<file path="src/rtl/fsm_ctrl_pkg.sv">
// Shared definitions for the additive-sequence control FSM:
// state encoding and ALU opcodes driven onto the datapath.
package fsm_ctrl_pkg;

  typedef enum logic [2:0] {
    IDLE  = 3'd0,
    CLEAR = 3'd1,
    SEED0 = 3'd2,
    SEED1 = 3'd3,
    RUN   = 3'd4,
    DONE  = 3'd5
  } state_t;

  localparam logic [7:0] OP_NOP = 8'h00;
  localparam logic [7:0] OP_ADD = 8'h05;

endpackage : fsm_ctrl_pkg

</file>
<file path="src/rtl/reg_onehot_dec.sv">
// Register-index to one-hot write-enable decoder. Indices beyond the
// register file decode to all zeros so no write can land out of range.
module reg_onehot_dec #(
  parameter int NREGS = 16,
  parameter int RW    = 4
) (
  input  logic [RW-1:0]    idx,
  input  logic             en,
  output logic [NREGS-1:0] onehot
);

  // One-hot decode of idx, gated by en.
  always_comb begin
    // NOTE: default every output first so no path through the block infers a latch.
    onehot = '0;
    if (en && (int'(idx) < NREGS)) begin
      onehot[idx] = 1'b1;
    end
  end

endmodule : reg_onehot_dec

</file>
<file path="src/rtl/fsm_seq_ctrl.sv">
// Control FSM that drives the register file / ALU so that R0..R[L] hold an
// additive sequence R[k] = R[k-1] + R[k-2] seeded by seed0/seed1.
// Optional feature macro: FSM_FLAGS_EN (flag enables during RUN, abort on carry).
module fsm_seq_ctrl
  import fsm_ctrl_pkg::*;
#(
  parameter int NREGS = 16,
  parameter int RW    = 4,
  parameter int DATAW = 16,
  parameter int OPW   = 8,
  parameter int FLAGW = 5
) (
  input  logic             clk,
  input  logic             rs,
  input  logic             start,
  input  logic [RW-1:0]    lastIdx,
  input  logic [DATAW-1:0] seed0,
  input  logic [DATAW-1:0] seed1,
  input  logic             stepEn,
  input  logic             carryIn,
  output logic             busy,
  output logic             done,
  output logic             ovf,
  output logic [NREGS-1:0] enableRegs,
  output logic [NREGS-1:0] resRegs,
  output logic [OPW-1:0]   opCode,
  output logic [FLAGW-1:0] enableFlags,
  output logic [RW-1:0]    muxRsrc,
  output logic [RW-1:0]    muxRdest,
  output logic             muxRI,
  output logic [DATAW-1:0] immVal
);

  state_t           state;
  logic [RW-1:0]    k;
  logic [RW-1:0]    l_q;
  logic [RW-1:0]    l_clamp;
  logic [DATAW-1:0] seed0_q;
  logic [DATAW-1:0] seed1_q;
  logic             ovf_q;
  logic             carry_hit;
  logic             dec_en;
  logic [RW-1:0]    dec_idx;

`ifdef FSM_FLAGS_EN
  assign carry_hit = carryIn;
`else
  // Carry has no effect without the flag feature; the sink keeps it visibly unused.
  logic unused_carry;
  assign unused_carry = carryIn;
  assign carry_hit    = 1'b0;
`endif

  // Clamp the requested last index into [1, NREGS-1]; below 2 there is no RUN phase.
  always_comb begin
    l_clamp = lastIdx;
    if (int'(lastIdx) > NREGS - 1) begin
      l_clamp = RW'(NREGS - 1);
    end
    if (l_clamp < RW'(2)) begin
      l_clamp = RW'(1);
    end
  end

  // Sequencer: state, step counter and the operands latched at start.
  always_ff @(posedge clk or posedge rs) begin
    if (rs) begin
      state   <= IDLE;
      k       <= '0;
      l_q     <= RW'(1);
      seed0_q <= '0;
      seed1_q <= '0;
      ovf_q   <= 1'b0;
    end else begin
      // NOTE: sequential state uses non-blocking assignments so every register samples pre-edge values.
      case (state)
        IDLE: begin
          if (start) begin
            l_q     <= l_clamp;
            seed0_q <= seed0;
            seed1_q <= seed1;
            ovf_q   <= 1'b0;
            state   <= CLEAR;
          end
        end
        CLEAR: if (stepEn) state <= SEED0;
        SEED0: if (stepEn) state <= SEED1;
        SEED1: begin
          if (stepEn) begin
            k     <= RW'(2);
            state <= (l_q == RW'(1)) ? DONE : RUN;
          end
        end
        RUN: begin
          if (stepEn) begin
            if (carry_hit) begin
              ovf_q <= 1'b1;
              state <= DONE;
            end else if (k == l_q) begin
              state <= DONE;
            end else begin
              k <= k + RW'(1);
            end
          end
        end
        DONE:    state <= IDLE;
        default: state <= IDLE;
      endcase
    end
  end

  // Datapath controls decoded from the registered state; stalls gate only writes.
  always_comb begin
    busy        = 1'b0;
    done        = 1'b0;
    dec_en      = 1'b0;
    dec_idx     = '0;
    resRegs     = '0;
    opCode      = OPW'(OP_NOP);
    enableFlags = '0;
    muxRsrc     = '0;
    muxRdest    = '0;
    muxRI       = 1'b0;
    immVal      = '0;
    case (state)
      CLEAR: begin
        busy = 1'b1;
        if (stepEn) resRegs = '1;
      end
      SEED0: begin
        busy    = 1'b1;
        opCode  = OPW'(OP_ADD);
        muxRI   = 1'b1;
        immVal  = seed0_q;
        dec_idx = '0;
        dec_en  = stepEn;
      end
      SEED1: begin
        busy    = 1'b1;
        opCode  = OPW'(OP_ADD);
        muxRI   = 1'b1;
        immVal  = seed1_q;
        dec_idx = RW'(1);
        dec_en  = stepEn;
      end
      RUN: begin
        busy     = 1'b1;
        opCode   = OPW'(OP_ADD);
        muxRsrc  = k - RW'(1);
        muxRdest = k - RW'(2);
        dec_idx  = k;
        dec_en   = stepEn;
`ifdef FSM_FLAGS_EN
        if (stepEn) enableFlags = '1;
`endif
      end
      DONE:    done = 1'b1;
      default: ;
    endcase
  end

  assign ovf = ovf_q;

  reg_onehot_dec #(
    .NREGS (NREGS),
    .RW    (RW)
  ) u_dec (
    .idx    (dec_idx),
    .en     (dec_en),
    .onehot (enableRegs)
  );

endmodule : fsm_seq_ctrl

</file>
<file path="config.mk">
export PLATFORM = asap7
export DESIGN_NAME = fsm_seq_ctrl
export DESIGN_NICKNAME = d
export VERILOG_FILES = /design/src/rtl/fsm_ctrl_pkg.sv /design/src/rtl/reg_onehot_dec.sv /design/src/rtl/fsm_seq_ctrl.sv
export SDC_FILE = /design/constraint.sdc
export NUM_CORES = 1
export LEC_CHECK = 0
export BUFFER_PORTS_ARGS = -buffer_cell BUFx2_ASAP7_75t_R
export CAP_MARGIN = 40
export CORE_MARGIN = 3
export CORE_UTILIZATION = 40
export CORNER = TC
export CTS_CLUSTER_SIZE = 24
export DETAILED_ROUTE_END_ITERATION = 12
export PLACE_DENSITY = 0.69
export SLEW_MARGIN = 10
export SYNTH_ARGS = -nofsm -noshare
export SYNTH_HDL_FRONTEND = slang
export SYNTH_SLANG_ARGS = --single-unit
</file>
<file path="constraint.sdc">
# times in ps, capacitances in fF
create_clock -name clk -period 210 [get_ports clk]
set_input_delay 21 -clock clk [delete_from_list [all_inputs] [get_ports clk]]
set_output_delay 21 -clock clk [all_outputs]
set_load 3 [all_outputs]
</file>
# ---- Yosys cells after proc, flatten, opt, wreduce, memory -nomap -nowiden
# Index checks and enable logic that the tools add are counted.
dict set report op_classes {
  addsub 3
  mul 0
  div_mod_pow 0
  magnitude_cmp 3
  n_eq_ne 14
  shifts 0
  muxes 27
  bitwise_logic 0
  reduce_logical 9
}
# op count
set ops {}
lappend ops {{$mux 16} 3}
lappend ops {{$pmux 16 s2} 1}
lappend ops {{$mux 4} 6}
lappend ops {{$mux 3} 7}
lappend ops {{$pmux 4 s2} 2}
lappend ops {{$pmux 3 s5} 1}
lappend ops {{$ne 2x2->1 const B} 7}
lappend ops {{$eq 3x2->1 const B} 2}
lappend ops {{$eq 3x3->1 const B} 2}
lappend ops {{$mux 1} 6}
lappend ops {{$reduce_and 6->1} 1}
lappend ops {{$lt 4x5->1 const B} 1}
lappend ops {{$add 4x1->4 const B} 1}
lappend ops {{$demux 1 s4} 1}
lappend ops {{$eq 4x1->1 const B} 1}
lappend ops {{$eq 4x4->1} 1}
lappend ops {{$ge 4x1->1 const B} 1}
lappend ops {{$lt 4x2->1 const B} 1}
lappend ops {{$reduce_and 4->1} 1}
lappend ops {{$reduce_or 4->1} 1}
lappend ops {{$sub 4x1->4 const B} 1}
lappend ops {{$sub 4x2->4 const B} 1}
lappend ops {{$eq 3x1->1 const B} 1}
lappend ops {{$logic_not 3->1} 1}
lappend ops {{5 further kinds} 5}
dict set report word_totals {
  register_bits 43
  latch_bits 0
  ramBits 0
  romBits 0
  in_bits 41
  output_inout_bits 73
  n_memories 0
}

# ---- Logic depth before layout (Yosys ltp)
# Gate-level depths: netlist of the first run.
dict set report logic_depth {
  ltp_word 7
  ltp_mapped 7
  depth_no_buf 5
}

# ---- Hierarchy
# A second synthesis of the first run with hierarchy kept.
dict set report hier_totals {
  hier_cells 311
  area_unflattened_um2 40.970
}
# module n_inst cells_each area_each_um2 seq_area_each_um2
set modules_own_cells {}
lappend modules_own_cells {fsm_seq_ctrl 1 286 38.258 16.300}
lappend modules_own_cells {reg_onehot_dec 1 25 2.712 0.000}

# ---- Worst setup path after synthesis of the first run
# Ideal clock, no wire load.
dict set report synth_path {
  kind {register to output}
  start {reg state[0]}
  end {out opCode[2]}
  arrival_time_ps 236.7
  t_required_ps 189.0
  slack_ps -47.7
  stages_incl_launch_ff 8
  path_buffers 4
  path_cell_list {DFFASRHQNx1 BUFx6f NAND2x2 NOR2x2 BUFx3 BUFx2 OR2x2 BUFx2}
}
dict set report synth_between {
  elab_chain_cells 3
  word_cells_on_any_way 5
  classes_between {eq/ne (3); mux (1); reduce/logical (1)}
}
# element line
set synth_lines {}
lappend synth_lines {{start: declaration} fsm_seq_ctrl.sv:34} ;# state_t state;
lappend synth_lines {{start signal: assignment} fsm_seq_ctrl.sv:91} ;# state <= (l_q == RW'(1)) ? DONE : RUN;
lappend synth_lines {{$eq 3x3->1 or $eq 3x2->1 (tied branches)} fsm_seq_ctrl.sv:125} ;# case (state)
lappend synth_lines {{$reduce_or 3->1 (no line) (*)} -}
lappend synth_lines {{$mux 3 (*)} fsm_seq_ctrl.sv:125}
lappend synth_lines {{end: declaration} fsm_seq_ctrl.sv:26} ;# output logic [OPW-1:0] opCode,
# Every way passes the cells marked *; elsewhere a longest branch is shown, timed or not.

# ---- Worst setup path after layout of the first run
dict set report layout_path {
  start {reg state[1]}
  end {out enableRegs[2]}
}
dict set report layout_between {
  elab_chain_cells 7
  word_cells_on_any_way 12
  classes_between {order compare (2); eq/ne (3); mux (5); reduce/logical (2)}
}
# element line
set layout_lines {}
lappend layout_lines {{$eq 3x3->1 or $eq 3x2->1 (tied branches)} fsm_seq_ctrl.sv:125}
lappend layout_lines {{$pmux 4 s2} fsm_seq_ctrl.sv:125}
lappend layout_lines {{$lt 4x5->1 (implied by the code) or $ge 4x1->1 (tied branches)} reg_onehot_dec.sv:17} ;# onehot[idx] = 1'b1;
lappend layout_lines {{$logic_and 1x1->1 (implied by the code)} reg_onehot_dec.sv:17}
lappend layout_lines {{$mux 1 (implied by the code)} reg_onehot_dec.sv:17}
lappend layout_lines {{$demux 1 s4} reg_onehot_dec.sv:17}
lappend layout_lines {{$mux 16 (*)} reg_onehot_dec.sv:16} ;# if (en && (int'(idx) < NREGS)) begin
lappend layout_lines {{end: declaration} fsm_seq_ctrl.sv:24} ;# output logic [NREGS-1:0] enableRegs,
# Marked as above.

==> results of run 1 <==
## timing repair
action | CTS | global route
setup buffers | 20 | 6
hold buffers | 52 | 4
cloned | 6 | 1
endpoints found under the hold margin | 45 | 4
pin swaps | 23 | 12
setup endpoints to repair | 102 | 103
gates resized for setup | 89 | 27
## metrics by stage
stage	setup TNS [ps]	power, mW	setup slack [ps]	std cells
6_report	-7880	1.99	-94.9	627
5_1_grt	-8649	2.06	-103	627
4_1_cts	-6777	1.87	-92.9	616
3_5_place_dp	-2565	1.51	-40.3	530
3_3_place_gp	-2390	1.51	-36.6	530
2_1_floorplan	-959	1.31	-31.1	367
## cell families (layout without fill, tap and decap cells)
family                 count (synthesis)  in the layout  share of synthesized area (%)
AND/OR/NAND/NOR                      111            114                           24.7
buffers and inverters                 79            264                           12.9
other                                  2             55                          0.216
AO/OA/AOI/OAI                         71             71                           18.8
XOR/XNOR                               8              8                           3.20
flip-flops                            43             43                           40.2
## critical path, cell delays in order (launching register included)
cell and delay (ps):
DFFASRHQNx1 78, BUFx3 29, INVx3 8, BUFx6f 20, AO32x1 37, NAND2x2 21, NOR2x1 13, BUFx3 22
## where the power goes
part | switching, mW | total, mW | leakage [nW] | internal (mW)
clock network | 0.0798 | 0.138 | 0.921 | 0.0585
registers | 0.0825 | 0.485 | 7.99 | 0.403
logic | 0.613 | 1.36 | 57.5 | 0.751
## area by class of cell
type | instances | area (um^2)
repair buffers | 227 | 21.6
multi-input cells | 193 | 21.2
clock buffers | 7 | 0.714
well taps | 72 | 2.10
tie cells | 55 | 2.41
inverters | 29 | 1.39
flip-flops and latches | 43 | 16.3
fillers | 466 | 31.8
clock inverters | 1 | 0.0875
## path summary, 6_finish.rpt
check,from,to,slack [ps],cells after the start
hold reg to reg,seed1_q[3],seed1_q[3],70,2
hold / removal,seed0[9],seed0_q[9],0.9,3
setup reg to reg,state[1],seed1_q[8],-75,9
setup / recovery,state[1],enableRegs[2],-95,7
max in group asynchronous,rs,k[0],130,5
min in group asynchronous,rs,seed0_q[3],4,4
## flip-flops by register name (all words and copies together) (netlist names)
register,flops
state,3
seed0_q,16
l_q,4
seed1_q,16
k,4
## routing by layer
| layer | track usage (%) | part of all wire, % | vias up |
|---|---|---|---|
| M7 | 0 | 0 | - |
| M6 | 0 | 0 | 0 |
| M5 | 2.32 | 6.6 | 0 |
| M4 | 4.29 | 18 | 64 |
| M3 | 10.6 | 44 | 303 |
| M2 | 11.1 | 32 | 1937 |
| M1 | - | - | 1428 |
## cells in the final DEF (no fill, tap or decap), types with 19 or more instances in the layout
cell type | netlist | routed
BUFx2 | 41 | 132
BUFx3 | 5 | 53
DFFASRHQNx1 | 43 | 43
TIEHIx1 | 1 | 43
OA21x2 | 39 | 39
BUFx6f | 3 | 37
INVx1 | 29 | 26
NAND2x2 | 2 | 21
NAND2x1 | 39 | 20
OR3x1 | 19 | 19
==> metrics, run 1 <==
status finished with violations; failing checks setup timing; share of layout cells above drive strength 1 63.6%; Util after Layout 67.4%; Total Wirelength 1300 um; Max Cap Viol 0; Avg Vias per Cell just under 6; Async SR Flop Fraction 100%; Synth cell types 30; top cells by area, synth DFFASRHQNx1 40%, OA21x2 9.8%, NAND2x1 8.4%, BUFx2 7.4%, OA211x2 4.9%; drc violations 0; Seq cells post-synth 43; clk buf depth 2; DIE AREA 258 um^2; Core Area 97.6 um^2; largest net degree at the start of global routing 30; initial core utilization 41.6%; gr usage total between 5 and 6%; GRT overflow 0; slew of the pin with the lowest slew margin about 69 ps; max-slew violation count 0; worst skew pair latency about 56 ps; CP Max Fanout 5; clock skew ~5.7 ps; DIE WIDTH ~16 um; Syn Inst Count 314; clock slew at reported path FFs 39 ps; area share of the largest cell type after synthesis 40.2%; placed inst area ~53 um^2; top cells by count, synth 43 x DFFASRHQNx1, 41 x BUFx2, 39 x NAND2x1, 39 x OA21x2, 29 x INVx1; minimum clock period 305 ps; RSZ-0062 raised after global routing true; CP startpoint kind flop; Core Rows 36; Worst Path Required 189 ps; M4 WL 229 um; # diodes 0; part of the cycle the worst path needs 145%; M2 WL 409 um; Hold WC Path Type input pin to flop; post-route cell area 65.8 um^2; # IOs ~110; crit end category output pin; maximum VDD drop 11600 uV; P per Cell Area roughly 30000 mW/mm^2; post-route ant nets 0; post-DP HPWL 953 um; sequential fraction of the synthesis area 40.2%; leakage power 66.4 nW; CTS tree done; Critical Path AT 284 ps; most frequent cell after synthesis DFFASRHQNx1; Ys Warns 1; Final Setup Violations 103; Sink Count 43; CTS HTree Levels 2; Hold WS 0.853 ps; WL/cell 2.07 um; final hold vios 0; Top FF cell, synth DFFASRHQNx1; Starting DRT DRC Count 75; via count between 3000 and 4000; GPL Wtd Cong 0.564; vias in the first global route 3381; fmax 3.28 GHz; Synth Cell Area 40.6 um^2; Crit Path Class flop to output pin; root cell of the clock tree BUFx2; P&R area growth vs syn 62.3%; first-pass GRT wire length 1900 um; Final WS setup -94.9 ps; area leader, netlist DFFASRHQNx1; Nets 595; syn avg cell area 0.129 um^2; number of iterations in the first detailed-routing pass 4; M3 WL 569 um; Die H 16.1 um; TritonCTS Buffers 5; PortBufs 100; Slew Limit Headroom between 70% and 80%
(Power assumes the default switching activity.)
==> inputs of run 2 (changes only) <==
Settings changed: ABC_CLOCK_PERIOD_IN_PS set to 305, PLACE_DENSITY 0.69 to 0.67.
Clock period 210 ps to 305 ps, I/O delays scaled along.
==> run 2 against run 1 <==
  * Sequential cell count unchanged
  * Critical path type unchanged
  * Sequential share of layout area is 3.9 points higher
  * Global-route usage decreased by 0.48 points
  * The flow still finishes with violations (setup timing)
  * Register-to-register slack better by 93 ps
  * Worst hold slack better by 4.0 ps
  * Clock power fell by 36%
  * Die area stayed put
  * Final area down 14%
  * Sequential power decreased by 33%
  * Non-clock buffer count decreased by 66
  * Clock skew shrank 0.90 ps
==> metrics, run 2 (synthesis results as in run 1) <==
fillers 510 (+9.4%); P per Cell Area 21100 mW/mm^2 (-30%); switching share of power 40.3% (+1.3 points); Clk pwr share 7.4% (+0.4 points); leakage power 51.1 nW (-23%); root cell of the clock tree BUFx2; CP Max Fanout 4 (-1); final hold vios 0 (unchanged); setup_tns -93.5 ps (+7787 ps); max-slew violation count 0 (unchanged); Final Setup Violations 10 (-90%); max incr delay on CP 76 ps (-2 ps); sequential fraction of design power 27.2% (+2.8 points); Final WS setup -14.7 ps (+80.2 ps); clock slew at reported path FFs 41 ps (+2 ps); crit end category output pin; number of iterations in the first detailed-routing pass 4 (unchanged); P_int 0.719 mW (-41%); hold_sp seed0[4]; Endpoint, Worst Hold seed0_q[4]; failing checks setup timing; largest registers seed0_q (16), seed1_q (16); pre-CTS WS 24.9 ps (+65.2 ps); Die H 16.1 um (unchanged); most frequent cells in the layout 77 x BUFx2, 70 x BUFx3, 43 x DFFASRHQNx1, 43 x TIEHIx1, 39 x OA21x2; slew of the pin with the lowest slew margin 138 ps (+68.8 ps); Crit Path Class flop to output pin; DIE AREA 258 um^2 (unchanged); Nets 528 (-11%); TritonCTS Buffers 5 (unchanged); cell family with most CP delay simple AND/OR/NAND/NOR gates; Sink Count 43 (unchanged); clock skew 4.80 ps (-0.896 ps); PortBufs 100 (unchanged); Worst Hold Depth 3 (unchanged); Core Area 97.6 um^2 (unchanged); Hold WC Path Type input pin to flop; WL/cell 2.16 um (+4.8%); maximum VDD drop 6780 uV (-42%); Worst Path Required 275 ps (+86 ps); fmax 3.13 GHz; Core Rows 36 (unchanged); commonest non-fill, non-tap cell in the layout BUFx2; Total Wirelength 1210 um (-6.4%); clk buf depth 2 (unchanged); first-pass GRT wire length 1740 um (-8.4%); crit-path cells NAND2x2, BUFx3, OR2x2, OR4x1, NOR2x1, BUFx3; CP startpoint kind flop; via count 3426 (-8.2%); Critical Path AT 289 ps (+5 ps); sw power 0.485 mW (-37%); GPL Wtd Cong 0.563 (-0.14%); worst r2r path cells 6 (-3); slowest CP cell DFFASRHQNx1; drc violations 0 (unchanged); # IOs 114 (unchanged); GRT overflow 0 (unchanged); gr usage total 5.26% (-0.48 points); part of the cycle the worst path needs 105%; share of total power in combinational logic 65.4% (-3.2 points); critical path's most frequent cell BUFx3; post-DP HPWL 915 um (-4.0%); Max Cap Viol 0 (unchanged); initial core utilization 41.6% (unchanged); Avg Vias per Cell 6.12 (+2.8%); largest net degree at the start of global routing 31 (+3.3%); RSZ-0062 raised after global routing true; status finished with violations; CP Buf/Inv Count 2 (-2); minimum clock period ~320 ps; RR Startpoint state[0]; worst skew pair latency 56 ps (about the same); r2r endpoint seed1_q[5]; CTS tree done; DIE WIDTH 16.1 um (unchanged); vias in the first global route 3087 (-8.7%); post-route ant nets 0 (unchanged); CTS HTree Levels 2 (unchanged); Power Total 1.20 mW (-39%); Slew Limit Headroom 57.0% (-21 points); # diodes 0 (unchanged); Starting DRT DRC Count 83 (+11%); P&R area growth vs syn 40.4%; r2r setup slk 18 ps (+93 ps); share of layout cells above drive strength 1 54.7% (-8.9 points)
[run 2: changes by cell type in the layout (fill, tap and decap cells not counted), sizes merged]
cell  change
AND3      +1
BUF      -66
AND2      -2
[run 2: worst max path at each step]
stage | from | to | slack [ps] | cells after the start
floorplan | state[0] | opCode[2] | 38 | 7
global placement | state[0] | enableRegs[0] | 28 | 6
detailed placement | state[0] | enableRegs[0] | 25 | 6
CTS | state[0] | enableRegs[14] | -16 | 6
global route | state[0] | enableRegs[14] | -27 | 6
finish | state[0] | enableRegs[12] | -15 | 6
[run 2: area by class of cell]
cell class	instances	area (um^2)	area share, %
multi-input cells	192	19.9	34.9
flip-flops and latches	43	16.3	28.6
repair buffers	161	14.2	25.0
tie cells	55	2.41	4.22
well taps	72	2.10	3.69
inverters	29	1.36	2.38
clock buffers	7	0.612	1.08
clock inverters	1	0.102	0.179
[run 2: metrics by stage]
stage               util [%]  hold slack [ps]  cell area, um^2  std cells
floorplan                  -             41.2             42.9        367
global placement        50.8             57.9             49.6        504
detailed placement      50.8             58.0             49.6        504
CTS                     55.6             3.18             54.2        550
global route            58.3           0.0814             56.9        560
finish                  58.3             4.88             56.9        560
[run 2: timing repair]
action	in CTS	in global routing
hold buffers	20	1
endpoints found under the setup margin	57	50
hold endpoints to repair	23	1
gates resized for setup	38	56
gates cloned	2	3
setup buffers	16	6
pin swaps	10	17
[run 2: layer usage]
metal  vias up  wire length (um)  global-route usage [%]
M1        1293                 -                       -
M4          71               201                    4.44
M7           -                 0                       0
M5           0                88                    2.76
M2        1817               394                    10.1
M3         245               527                    8.95
M6           0                 0                       0
[run 2: worst reg2reg max path: stages (launching register included)]
cell         delay [ps]
DFFASRHQNx1          76
NAND2x2              19
BUFx3                25
OR2x2                38
INVx1                50
BUFx3                40
OA21x2               25
[run 2: power groups by stage]
| stage | combinational (mW) | clock (mW) | sequential [mW] |
|---|---|---|---|
| after global routing | 0.824 | 0.0962 | 0.332 |
| after global placement | 0.635 | 0 | 0.336 |
| after floorplan | 0.535 | 0 | 0.326 |
| after detailed placement | 0.639 | 0 | 0.336 |
| after CTS | 0.716 | 0.0905 | 0.327 |
| final | 0.787 | 0.0888 | 0.327 |
==> inputs of run 3 (changes only) <==
Settings changed: ABC_AREA set to 1.
==> run 3 against run 2 <==
  * The flow still finishes with violations (setup timing)
  * Synthesized cell count grew 9.9%
  * Via count grew 7.7%
  * Worst hold slack gained 0.63 ps
  * Sequential share of layout area shrank 1.8 points
  * Global-route usage grew 0.27 points
  * Synthesized area grew 4.2%
  * Clock power is essentially flat
  * Die area grew 2.7%
  * Non-clock buffer count grew 17
  * Final cell count grew 9.5%
  * Total power shrank 3.3%
  * Maximum frequency shrank 4.2%
==> metrics, run 3 <==
Synth Cell Area 42.3 um^2 (+4.2%); crit end category output pin; RSZ-0062 raised after global routing true; top cells by count, synth 47 x INVx1, 43 x BUFx2, 43 x DFFASRHQNx1, 42 x AO21x1, 41 x AND3x1; Ys Warns 1 (unchanged); critical path's most frequent cell NAND2x2; max incr delay on CP 77 ps (+2 ps); leakage power 53.1 nW (+3.8%); # diodes 0 (unchanged); Async SR Flop Fraction 100% (unchanged); commonest non-fill, non-tap cell in the layout BUFx2; Seq cells post-synth 43 (unchanged); Crit Path Class flop to output pin; root cell of the clock tree BUFx2; crit-path cells AND2x4, NAND2x2, INVx4, NAND2x2, AND3x4, NAND2x2, NOR2x1, BUFx3; setup_tns -594 ps (-501 ps); share of layout cells above drive strength 1 44.5% (-10 points); r2r setup slk 22 ps (+4 ps); largest registers seed0_q (16), seed1_q (16); first-pass GRT wire length 1880 um (+7.5%); minimum clock period 334 ps (+14.0 ps); placed cell count 538 (+6.7%); status finished with violations; slowest CP cell DFFASRHQNx1; Critical Path AT 303 ps (+14 ps); Sink Count 43 (unchanged); Syn Inst Count 345 (+9.9%); Util after Layout 59.6% (+1.3 points); Total Wirelength 1270 um (+5.0%); Nets 579 (+9.7%); Hold WC Path Type input pin to async pin; Slew Limit Headroom 58.4% (+1.4 points); P per Cell Area 19100 mW/mm^2 (-9.4%); clk buf depth 2 (unchanged); part of the cycle the worst path needs 109% (+4.6 points); area leader, netlist DFFASRHQNx1; final hold vios 0 (unchanged); GPL Wtd Cong 0.548 (-2.7%); placed inst area 51.8 um^2 (+4.3%); CP startpoint kind flop; gr usage total 5.54% (+0.27 points); Max Cap Viol 0 (unchanged); slew of the pin with the lowest slew margin 133 ps (-4.63 ps); Final WS setup -28.7 ps (-14.0 ps); DIE AREA 265 um^2 (+2.7%); max-slew violation count 0 (unchanged); number of iterations in the first detailed-routing pass 4 (unchanged); # IOs 114 (unchanged); CTS tree done; GRT overflow 0 (unchanged); TritonCTS Buffers 5 (unchanged); RR Startpoint state[1]; post-DP HPWL 926 um (+1.3%); Avg Vias per Cell 6.02 (-1.6%); Starting DRT DRC Count 147 (+77%); syn avg cell area 0.123 um^2 (-5.1%); pre-CTS WS 8.48 ps (-16.4 ps); CTS HTree Levels 2 (unchanged); area share of the largest cell type after synthesis 38.5% (-1.6 points); worst skew pair latency 56 ps (about the same); failing checks setup timing; worst r2r path cells 10 (+4); PortBufs 100 (unchanged); cell family with most CP delay simple AND/OR/NAND/NOR gates; post-route ant nets 0 (unchanged); Die H 16.3 um (+1.3%); DIE WIDTH 16.3 um (+1.3%); fillers 555 (+8.8%); initial core utilization 41.5% (-0.077 points); drc violations 0 (unchanged); Worst Path Required 275 ps (about the same); CP Buf/Inv Count 2 (unchanged); clock slew at reported path FFs 35 ps (-7 ps); Synth cell types 32 (+6.7%); post-route cell area 60.8 um^2 (+6.8%); Post-Layout Cell Count 613 (+9.5%); vias in the first global route 3423 (+11%); sequential fraction of the synthesis area 38.5% (-1.6 points); Core Area 102 um^2 (+4.4%); top cells by area, synth DFFASRHQNx1 39%, AO21x1 8.7%, AND3x1 8.5%, BUFx2 7.4%, NOR2x1 6.6%; Power Total 1.16 mW (-3.3%); clock skew 6.76 ps (+1.96 ps); r2r endpoint state[0]; most frequent cell after synthesis INVx1; Final Setup Violations 29 (+19); Core Rows 37 (+2.8%); CP Max Fanout 6 (+2); via count 3689 (+7.7%); largest net degree at the start of global routing 39 (+26%); WL/cell 2.08 um (-4.1%); maximum VDD drop 8430 uV (+24%); P&R area growth vs syn 43.7%; fmax 3.00 GHz (-4.2%); most frequent cells in the layout 107 x BUFx2, 50 x BUFx3, 46 x INVx1; Top FF cell, synth DFFASRHQNx1; Hold WS 5.51 ps (+0.626 ps)
[run 3: cell type report]
cell class,instances,area [um^2],share of cell area [%]
Sequential cell,43,16.3,26.8
Tie cell,55,2.41,3.96
Timing Repair Buffer,178,15.7,25.9
Multi-Input combinational cell,203,21.0,34.6
Inverter,52,2.46,4.05
Tap cell,74,2.16,3.55
Clock buffer,8,0.714,1.18
[run 3: cells by family (layout without fill, tap and decap cells)]
logic type	after synthesis	count (layout)	synth area share [%]
other	2	55	0.207
buffers and inverters	98	238	13.9
flip-flops	43	43	38.5
AND/OR/NAND/NOR	116	117	25.2
XOR/XNOR	8	8	3.03
AO/OA/AOI/OAI	78	78	19.1
[run 3: routing by layer]
metal | wire, um | share of wire, % | track usage, % | up-vias
M7 | 0 | 0 | 0 | -
M4 | 245 | 19 | 5.23 | 44
M6 | 0 | 0 | 0 | 0
M1 | - | - | - | 1417
M3 | 511 | 40 | 9.36 | 246
M5 | 78 | 6.1 | 1.95 | 0
M2 | 436 | 34 | 11.0 | 1982
[run 3: tightest hold or removal path, stage by stage]
cell and delay (ps):
BUFx2 15, BUFx2 17, BUFx2 18, INVx2 14
[run 3: how the worst max path moves through the flow]
stage / start / endpoint / slack, ps / cells past startpoint
after floorplan: state[2] / enableRegs[0] / 27 / 5
after global placement: state[2] / immVal[0] / 12 / 5
after detailed placement: state[1] / state[0] / 8 / 8
after CTS: state[1] / enableRegs[1] / -34 / 8
after global routing: state[1] / enableRegs[1] / -43 / 7
final: state[1] / enableRegs[1] / -29 / 8
[run 3: report_power, final]
group,leakage [nW],internal (mW),switching [mW],total [mW]
combinational,45.1,0.364,0.410,0.774
sequential,7.17,0.264,0.0372,0.302
clock,0.784,0.0368,0.0521,0.0888
[run 3: timing repair]
action,CTS,global route
pin swaps,27,16
setup buffers,18,16
gates cloned,4,0
gates resized for setup,77,35
setup endpoints to repair,54,57
hold buffers,23,13
hold endpoints to repair,26,13
